$ cat config.mk
export PLATFORM = asap7
export DESIGN_NAME = plab4_net_router_domain_sched
export DESIGN_NICKNAME = d
export VERILOG_FILES = /design/src/rtl/plab4_net_router_domain_sched.sv
export SDC_FILE = /design/constraint.sdc
export NUM_CORES = 1
export LEC_CHECK = 0
export ABC_CLOCK_PERIOD_IN_PS = 200
export BUFFER_PORTS_ARGS = -buffer_cell BUFx2_ASAP7_75t_R
export CORE_MARGIN = 1
export CORE_UTILIZATION = 50
export CORNER = BC
export DETAILED_ROUTE_END_ITERATION = 8
export GPL_TIMING_DRIVEN = 0
export HOLD_SLACK_MARGIN = 10.0
export PLACE_DENSITY = 0.82
export SYNTH_ARGS = -nofsm -noshare
export SYNTH_HDL_FRONTEND = slang
export SYNTH_SLANG_ARGS = --single-unit
export TNS_END_PERCENT = 20
$ cat constraint.sdc
# times in ps, capacitances in fF
create_clock -name clk -period 200 [get_ports clk]
set_input_delay 10 -clock clk [delete_from_list [all_inputs] [get_ports clk]]
set_output_delay 10 -clock clk [all_outputs]
set_load 2 [all_outputs]
$ cat src/rtl/plab4_net_router_domain_sched.sv
// Shares one router input port's arbiter request lines between two security domains.
// TDM mode rotates ownership on fixed slots; RR mode is work-conserving round-robin.
module plab4_net_router_domain_sched #(
  parameter  int p_slot_cycles = 4,
  localparam int c_cnt_nbits   = $clog2(p_slot_cycles)
) (
  input  logic       clk,
  input  logic       reset,
  input  logic       tdm_en,
  input  logic [2:0] reqs_d1,
  input  logic [2:0] reqs_d2,
  input  logic [2:0] grants,
  output logic [2:0] reqs,
  output logic [2:0] grants_d1,
  output logic [2:0] grants_d2,
  output logic       domain,
  output logic       xfer
);

  localparam logic [c_cnt_nbits-1:0] c_slot_last = c_cnt_nbits'(p_slot_cycles - 1);

  logic                   owner;
  logic [c_cnt_nbits-1:0] slot_cnt;
  logic                   rr_ptr;
  logic                   last_dom;
  logic                   tdm_q;

  logic       tdm_mode;
  logic       sel;
  logic [2:0] fwd;
  logic       xfer_int;

  // TDM only once tdm_en has been seen for a full cycle; the entry cycle runs as RR
  assign tdm_mode = tdm_en & tdm_q;

  always_comb begin
    sel = last_dom;
    if (tdm_mode)                   sel = owner;
    else if ((|reqs_d1) && !(|reqs_d2)) sel = 1'b0;
    else if (!(|reqs_d1) && (|reqs_d2)) sel = 1'b1;
    else if ((|reqs_d1) && (|reqs_d2))  sel = rr_ptr;
  end

  assign fwd      = sel ? reqs_d2 : reqs_d1;
  assign xfer_int = |(fwd & grants);

  assign reqs      = reset ? 3'b000 : fwd;
  assign grants_d1 = (reset || sel)  ? 3'b000 : grants;
  assign grants_d2 = (reset || !sel) ? 3'b000 : grants;
  assign domain    = reset ? 1'b0 : sel;
  assign xfer      = reset ? 1'b0 : xfer_int;

  always_ff @(posedge clk or posedge reset) begin
    if (reset) begin
      owner    <= 1'b0;
      slot_cnt <= '0;
      rr_ptr   <= 1'b0;
      last_dom <= 1'b0;
      tdm_q    <= 1'b0;
    end else begin
      tdm_q <= tdm_en;
      if (tdm_mode) begin
        if (slot_cnt == c_slot_last) begin
          slot_cnt <= '0;
          owner    <= ~owner;
        end else begin
          slot_cnt <= slot_cnt + 1'b1;
        end
      end else begin
        last_dom <= sel;
        if (xfer_int) rr_ptr <= ~sel;
        if (tdm_en && !tdm_q) begin
          owner    <= 1'b0;
          slot_cnt <= '0;
        end
      end
    end
  end

endmodule

==> impl_results.md, run 1 <==
- Starting Density: 51.8%
- Worst r2r src: tdm_q
- Yosys top cell area share: 26.4%
- Io pins: 23
- Worst Path Required: 190 ps
- Least-Margin Pin Slew: 65.4 ps
- Vias: 811
- F_max: 4.75 GHz
- Flops & latches, synth: 6
- Arr. time, crit path: 201 ps
- Layout cell share with drive strength beyond 1: 57.1%
- Syn_area_per_cell: 0.123 µm²
- Die width: 6.15 µm
- Top cells by count, synth: AND2x2 (9), OA21x2 (7), DFFASRHQNx1 (6), INVx1 (6)
- Final Skew: 0.842 ps
- Nets: 126
- Clk Latency, worst-skew pair: 26 ps
- Worst-path fanout max: 6
- Final min period: 211 ps
- R2R depth: 9
- # DRC: 0
- Port Buffers: 22
- Total negative setup slack: -18.3 ps
- Total routed wirelength: 195 µm
- Crit path kind: flop to output pin
- Synth area leaders: DFFASRHQNx1 (26%), AND2x2 (9.2%), OA21x2 (8.3%), AO21x1 (5.1%), NAND2x1 (5.1%)
- Die area: 37.8 µm²
- Final hold violations: 0
- Largest area contributor in the netlist: DFFASRHQNx1
- Post-synthesis sequential area ratio: 26.4%
- Clk sink count: 6
- H-Tree Depth: 1
- Fraction of registers with async set/reset: 100%
- CTS Buf Count: 3
- Max-cap viol count: 0
- Mapped cell area: 8.60 µm²
- Yosys cell types: 28
- Violated checks: setup timing
- Dpl hpwl: 149 µm
- GRT Util Overall: 6.70%
- Top-count cell post-synth: AND2x2
- Final setup viols: 3
- # diodes: 0
- Final Cell Area: 12.7 µm²
- Top FF cell, synth: DFFASRHQNx1
- Initial drt markers: 5
- Cell Rows: 15
- CP Launch Type: flop
- Clock Pin Slew Worst Setup and Hold Paths: 8 ps
- Period utilization: 105%
- Final worst slack: -10.6 ps
- VDD IR max: 3.72 mV
- RSZ-0062 raised after global routing: true
- Slew HR: 79.6%
- Syn-to-layout area delta: 47.8%
- Largest net degree at the start of global routing: 13
- Slew Viols, Final: 0
- Static leakage: 6.90 nW
- RD Place Congestion: 0.493
- Drt wl/cell: 1.37 µm
- First-pass GRT wire length: 310 µm
- Outcome: finished with violations
- YS warnings: 1
- Placed instance area: 11.3 µm²
- Drt pass-1 iters: 3
- GRT Residual Overflow: 0
- Routed vias/inst: 5.71
- Setup crit end kind: output pin
- PwrDens: 19000 mW/mm²
- Routed Antenna Nets: 0
- Vias in the first global route: 785
- Core ar.: 16.6 µm²
- FF-to-FF End: rr_ptr
- Clock Root Buffer: BUFx2
- CTS tree: built
- Worst Hold Class: input pin to async pin
- Clock Tree Buf Depth: 2
- R2R Setup Slk: 10 ps
- Synthesized instance count: 70
- Die H: 6.15 µm
==> worst max-delay path by stage <==
stage / startpoint / end / slack (ps)
6_report: tdm_q / xfer / -11
5_1_grt: tdm_q / xfer / -16
4_1_cts: tdm_q / xfer / -9
3_5_place_dp: tdm_q / reqs[2] / 4
3_3_place_gp: tdm_q / reqs[1] / 5
2_1_floorplan: tdm_q / rr_ptr / 19
==> cell type report <==
cell class | instances | area, µm²
Inverter | 8 | 0.394
Fill cell | 88 | 3.91
Tap cell | 30 | 0.875
Sequential cell | 6 | 2.27
Tie cell | 6 | 0.262
Multi-Input combinational cell | 54 | 5.93
Buffer | 1 | 0.0875
Clock buffer | 3 | 0.219
Timing Repair Buffer | 34 | 2.67
==> metrics by stage <==
step	total power, mW	utilization (%)	hold WS, ps	setup WS [ps]	instances
finish	0.241	76.5	12.5	-10.6	142
global route	0.250	76.5	13.3	-16.5	142
CTS	0.236	75.6	12.2	-8.59	141
detailed placement	0.188	68.0	12.2	3.66	127
global placement	0.187	68.0	12.0	4.64	127
floorplan	0.160	-	0.0282	18.5	75
==> where the power goes <==
part	internal (mW)	total [mW]	switching, mW
Clock	0.0198	0.0346	0.0148
Sequential	0.0517	0.0599	0.00823
Combinational	0.0740	0.147	0.0728
==> cell families after synthesis <==
family	count (synthesis)	share of synthesized area (%)
DFF	6	26.4
and+or+nand+nor	27	28.8
buffers and inverters	9	5.42
AOI/OAI and AO/OA	27	38.8
other	1	0.508
==> per-layer routing <==
| metal | vias to the layer above | track usage (%) | wire [µm] |
|---|---|---|---|
| M3 | 50 | 14.6 | 99 |
| M4 | 7 | 2.96 | 25 |
| M2 | 424 | 12.0 | 65 |
| M1 | 330 | - | - |
| M7 | - | 0 | 0 |
| M5 | 0 | 3.03 | 5 |
| M6 | 0 | 0 | 0 |
==> layout by cell type (no fill, tap or decap) <==
cell type and instances:
AO221x1 1, OA211x2 1, AND3x1 3, OR3x1 2
AOI22x1 1, AO21x1 4, DFFASRHQNx1 6, OA31x2 1
AND2x2 9, NOR3x1 1, BUFx2 28, AO32x1 2
OR2x2 1, AOI221x1 1, NOR2x1 3, AO22x1 1
INVx1 5, AO31x2 1, AOI21x1 1, TIEHIx1 6
OR4x1 1, INVx2 3, OAI22x1 2, OR3x2 1
AO21x2 1, BUFx3 9, NAND2x1 5, AND3x4 1
OA21x2 7, OAI21x1 3, BUFx6f 1
==> worst max-delay path, stage by stage, from the launching register on <==
cell         delay, ps
DFFASRHQNx1         45
INVx2               17
BUFx3               16
AOI221x1            13
AO21x1              19
OR4x1               27
NOR2x1              13
NOR2x1               9
BUFx3               15
==> sequential cells by signal (all words and copies together) (netlist names) <==
register  count
last_dom      1
owner         1
rr_ptr        1
slot_cnt      2
tdm_q         1
==> timing repair <==
item                       4_1_cts  5_1_grt
pin swaps                        6        3
hold buffers                     4        0
setup buffers                    7        1
gates resized for setup          4        1
hold endpoints to repair         7        0
setup endpoints to repair        6        3
No activity file was read; power rests on OpenSTA's default activity.
==> run 2: changes to the inputs <==
- ABC_AREA: unset -> 1
- ABC_CLOCK_PERIOD_IN_PS: 200 -> 235
- clock period: 200 -> 235 ps (I/O delays scaled with it)
==> impl_results.md, run 2 <==
- Compound-cell area share of the yosys netlist: 30.3%
- Grt M4 use: 3.43%
- Commonest non-fill, non-tap cell in the layout: BUFx2
- Final min period: 225 ps
- VDD IR max: 5.75 mV
- RD Place Congestion: 0.514
- Adder-Cell Fraction of Synth Area: 0%
- Final worst slack: 10.4 ps
- GRT Residual Overflow: 0
- # diodes: 0
- Cell Rows: 15
- Post-synthesis simple-gate area fraction: 33.9%
- PwrDens: 17200 mW/mm²
- Largest family of logic cells by synthesized area: simple AND/OR/NAND/NOR gates
- Switching pwr: 0.0969 mW
- Synthesized instance count: 77
- Dpl hpwl: 134 µm
- Io pins: 23
- CP Launch Type: flop
- Routed Antenna Nets: 0
- Final hold slack: 13.0 ps
- Synth area leaders: DFFASRHQNx1 (26%), AOI21x1 (11%), OAI21x1 (9.4%), NAND2x1 (9.1%), NOR2x1 (9.1%)
- XOR/XNOR Fraction of Synth Area: 0%
- Die width: 6.17 µm
- Max-cap viol count: 0
- Post-cts gate resize count: 0
- Crit path kind: flop to output pin
- Slew HR: 74.5%
- Worst Path Required: 223 ps
- RSZ-0062 raised after global routing: false
- Flops & latches, synth: 6
- Yosys top cell area share: 26.2%
- R2R Setup Slk: 38 ps
- Nets: 132
- Arr. time, crit path: 213 ps
- Fraction of registers with async set/reset: 100%
- Total Power: 0.216 mW
- Clk pwr share: 14.0%
- Total routed wirelength: 181 µm
- Initial drt markers: 2
- CTS tree: built
- Most flop-heavy register: slot_cnt
- Largest net degree at the start of global routing: 16
- Vias in the first global route: 778
- Outcome: finished, final reports clean
- Clock Pin Slew Worst Setup and Hold Paths: 9 ps
- Core ar.: 16.6 µm²
- H-Tree Depth: 1
- Clock Root Buffer: BUFx2
- Routed vias/inst: 5.36
- Top FF cell, synth: DFFASRHQNx1
- Least-Margin Pin Slew: 81.4 ps
- DR WL M4: 18 µm
- F_max: 4.45 GHz
- Clock Tree Buf Depth: 2
- Number of flip-flops in the largest register: 2
- Seq pwr share: 25.2%
- Setup crit end kind: output pin
- Syn-to-layout area delta: 44.9%
- M2 Usage GRT: 13.7%
- Total negative setup slack: 0 ps
- Die H: 6.17 µm
- Starting Density: 52.2%
- WL M3: 79 µm
- M2 wire length: 66 µm
- Clk sink count: 6
- Drt pass-1 iters: 2
- Static leakage: 6.44 nW
- Port Buffers: 22
- Slew Viols, Final: 0
- Most frequent cells in the layout: BUFx2 (28), INVx1 (12), NAND2x1 (9), NOR2x1 (9), AOI21x1 (8)
- Clk Latency, worst-skew pair: 26 ps
- GRT Util Overall: 6.60%
- Final setup viols: 0
- GR Util M3: 11.4%
- Yosys cell types: 17
- Vias: 794
- # DRC: 0
- Worst-path fanout max: 7
- Final Skew: 1.07 ps
- Final hold violations: 0
- Drt wl/cell: 1.22 µm
- Largest area contributor in the netlist: DFFASRHQNx1
- Power Internal: 0.119 mW
- Mapped cell area: 8.68 µm²
- Die area: 38.0 µm²
- Sw Share: 44.9%
- Fill count: 90
- Syn_area_per_cell: 0.113 µm²
- Utilization after layout: 75.6%
- Top-count cell post-synth: INVx1
- Pre-CTS setup slack: 20.4 ps
- Post-synthesis sequential area ratio: 26.2%
- Period utilization: 95.6%
- Comb pwr share: 60.8%
- First-pass GRT wire length: 300 µm
- Worst Hold Class: input pin to flop
- Gr busiest metal: M2
- Top cells by count, synth: INVx1 (12), NAND2x1 (9), NOR2x1 (9)
- YS warnings: 1
- Layout cell share with drive strength beyond 1: 41.5%
- CTS Buf Count: 3
## run 2: repair_timing
item / CTS / global route
pin swaps: 1 / 2
setup buffers: 4 / 4
endpoints found under the setup margin: 1 / 1
endpoints found under the hold margin: 7 / 0
hold buffers: 3 / 0
## run 2: per-stage QoR
stage               instance area (µm²)  instances
floorplan                          8.89         82
global placement                   11.4        134
detailed placement                 11.4        134
CTS                                12.2        144
global route                       12.6        148
finish                             12.6        148
## run 2: final cells by class
| type | instances | area, µm² | share of cell area (%) |
|---|---|---|---|
| tie cells | 6 | 0.262 | 2.09 |
| multi-input cells | 54 | 5.57 | 44.3 |
| well taps | 30 | 0.875 | 6.96 |
| inverters | 16 | 0.787 | 6.26 |
| clock buffers | 3 | 0.219 | 1.74 |
| flip-flops and latches | 6 | 2.27 | 18.1 |
| repair buffers | 33 | 2.58 | 20.5 |
## run 2: metal layers
layer  vias up  share of wire, %
M7           -                 0
M6           0                 0
M5           0               9.4
M4          16               9.9
M3          52                44
M2         403                36
M1         323                 -
## run 2: logic make-up (layout without fill, tap and decap cells)
| kind of cell | count (synthesis) | count (layout) |
|---|---|---|
| and+or+nand+nor | 30 | 30 |
| other | 1 | 6 |
| DFF | 6 | 6 |
| AOI/OAI and AO/OA | 24 | 24 |
| buffers and inverters | 16 | 52 |
## run 2: worst paths after layout
check                       start     endpoint  depth (start not counted)
min in group asynchronous   reset  slot_cnt[0]                          3
min reg2reg                rr_ptr       rr_ptr                          1
max reg2reg                 tdm_q       rr_ptr                         10
max in group asynchronous   reset        owner                          3
max                         tdm_q         xfer                          9
min                        tdm_en        tdm_q                          3
## run 2: worst max-delay path: stages (launching register included)
cell and delay, ps:
DFFASRHQNx1 45, NOR2x2 19, INVx3 8, OAI21x1 11
OAI21x1 27, NOR2x1 17, OAI21x1 13, NAND2x1 10
OA21x2 18, BUFx2 15
## run 2: power groups by stage
| stage | registers (mW) | clock network, mW | logic [mW] |
|---|---|---|---|
| after floorplan | 0.0537 | 0 | 0.0884 |
| final | 0.0543 | 0.0303 | 0.131 |
| after global routing | 0.0549 | 0.0316 | 0.138 |
| after global placement | 0.0547 | 0 | 0.113 |
| after detailed placement | 0.0548 | 0 | 0.114 |
| after CTS | 0.0542 | 0.0306 | 0.129 |
==> run 3: changes to the inputs <==
- PLACE_DENSITY: 0.82 -> 0.88
==> impl_results.md, run 3 (synthesized netlist as in run 2, its figures left out) <==
- Arr. time, crit path: 216 ps
- Most flop-heavy register: slot_cnt
- Worst-path fanout max: 8
- CTS tree: built
- Pre-CTS setup slack: 20.8 ps
- R2R Setup Slk: 40 ps
- CP Launch Type: flop
- Worst Path Required: 223 ps
- GRT Util Overall: 5.98%
- Clock Pin Slew Worst Setup and Hold Paths: 8 ps
- Core ar.: 16.6 µm²
- Total routed wirelength: 180 µm
- Multi-input logic area: 5.57 µm²
- Commonest non-fill, non-tap cell in the layout: BUFx2
- Cell Rows: 15
- F_max: 4.39 GHz
- Slew Viols, Final: 0
- Die width: 6.17 µm
- Die area: 38.0 µm²
- Clk Latency, worst-skew pair: 27 ps
- Clk sink count: 6
- Vias: 795
- Routed Antenna Nets: 0
- GRT Residual Overflow: 0
- Final setup viols: 0
- M2 Usage GRT: 10.6%
- Total Power: 0.223 mW
- Non-Filler Instances: 149
- Placed instance area: 11.4 µm²
- Grt M4 use: 2.36%
- RD Place Congestion: 0.463
- Io pins: 23
- Period utilization: 97.0%
- Final worst slack: 7.03 ps
- Least-Margin Pin Slew: 77.9 ps
- Max-cap viol count: 0
- Dpl hpwl: 140 µm
- Setup crit end kind: output pin
- FF/Latch Area: 2.27 µm²
- GR Util M3: 13.5%
- Layout cell share with drive strength beyond 1: 42.0%
- Worst Hold Class: input pin to flop
- PwrDens: 17700 mW/mm²
- Initial drt markers: 17
- Die H: 6.17 µm
- H-Tree Depth: 1
- Vias in the first global route: 742
- Drt pass-1 iters: 2
- Clock Tree Buf Depth: 2
- Port Buffers: 22
- Slew HR: 75.7%
- Static leakage: 6.44 nW
- Final Skew: 1.57 ps
- Crit path kind: flop to output pin
- VDD IR max: 5.56 mV
- Utilization after layout: 75.8%
- First-pass GRT wire length: 277 µm
- Largest net degree at the start of global routing: 16
- Final hold violations: 0
- # diodes: 0
- Total negative setup slack: 0 ps
- Drt wl/cell: 1.21 µm
- Most frequent cells in the layout: BUFx2 (28), INVx1 (12), NAND2x1 (9), NOR2x1 (9), BUFx3 (9)
- Fill count: 91
- Nets: 133
- CTS Buf Count: 3
- Starting Density: 52.2%
- Routed vias/inst: 5.34
- Gr busiest metal: M3
- Final min period: 228 ps
- Syn-to-layout area delta: 45.2%
- Placed instance count: 134
- Outcome: finished, final reports clean
- Final Cell Area: 12.6 µm²
- # DRC: 0
- Final hold slack: 13.5 ps
- Number of flip-flops in the largest register: 2
- Clock Root Buffer: BUFx2
[run 3: cell count changes in the layout (fill, tap and decap cells not counted), sizes merged]
cell,delta
BUF,+1
[run 3: timing repair]
| action | 4_1_cts | 5_1_grt |
|---|---|---|
| setup buffers | 3 | 6 |
| hold buffers | 3 | 0 |
| setup endpoints to repair | 1 | 1 |
| pin swaps | 1 | 4 |
| gates resized for setup | 0 | 0 |
| endpoints found under the hold margin | 7 | 0 |
[run 3: critical path: stages, from the launching register on]
cell and delay [ps]:
DFFASRHQNx1 45, NOR2x2 19, AND2x4 20, AOI21x1 26
NOR2x1 21, OAI21x1 12, NAND2x1 10, OA21x2 18
BUFx2 15
[run 3: report_power, final]
part | internal [mW] | leakage (nW) | switching, mW | total [mW]
clock network | 0.0169 | 0.130 | 0.0136 | 0.0305
logic | 0.0630 | 5.62 | 0.0752 | 0.138
registers | 0.0443 | 0.689 | 0.0101 | 0.0544
total | 0.124 | 6.44 | 0.0988 | 0.223
[run 3: worst paths after layout]
check                         end  cells after the start  startpoint
setup reg to reg           rr_ptr                     10       tdm_q
max in group asynchronous   tdm_q                      3       reset
hold / removal              tdm_q                      3      tdm_en
setup / recovery             xfer                      8       tdm_q
hold reg to reg            rr_ptr                      1      rr_ptr
min in group asynchronous  rr_ptr                      3       reset
[run 3: cell type report]
class	count	area share (%)
repair buffers	34	20.7
multi-input cells	54	44.2
flip-flops and latches	6	18.1
tie cells	6	2.08
well taps	30	6.94
clock buffers	3	1.74
inverters	16	6.25
[run 3: metal layers]
| layer | wire length [µm] | part of all wire (%) |
|---|---|---|
| M7 | 0 | 0 |
| M5 | 13 | 7.2 |
| M6 | 0 | 0 |
| M4 | 15 | 8.3 |
| M2 | 59 | 33 |
| M3 | 92 | 51 |
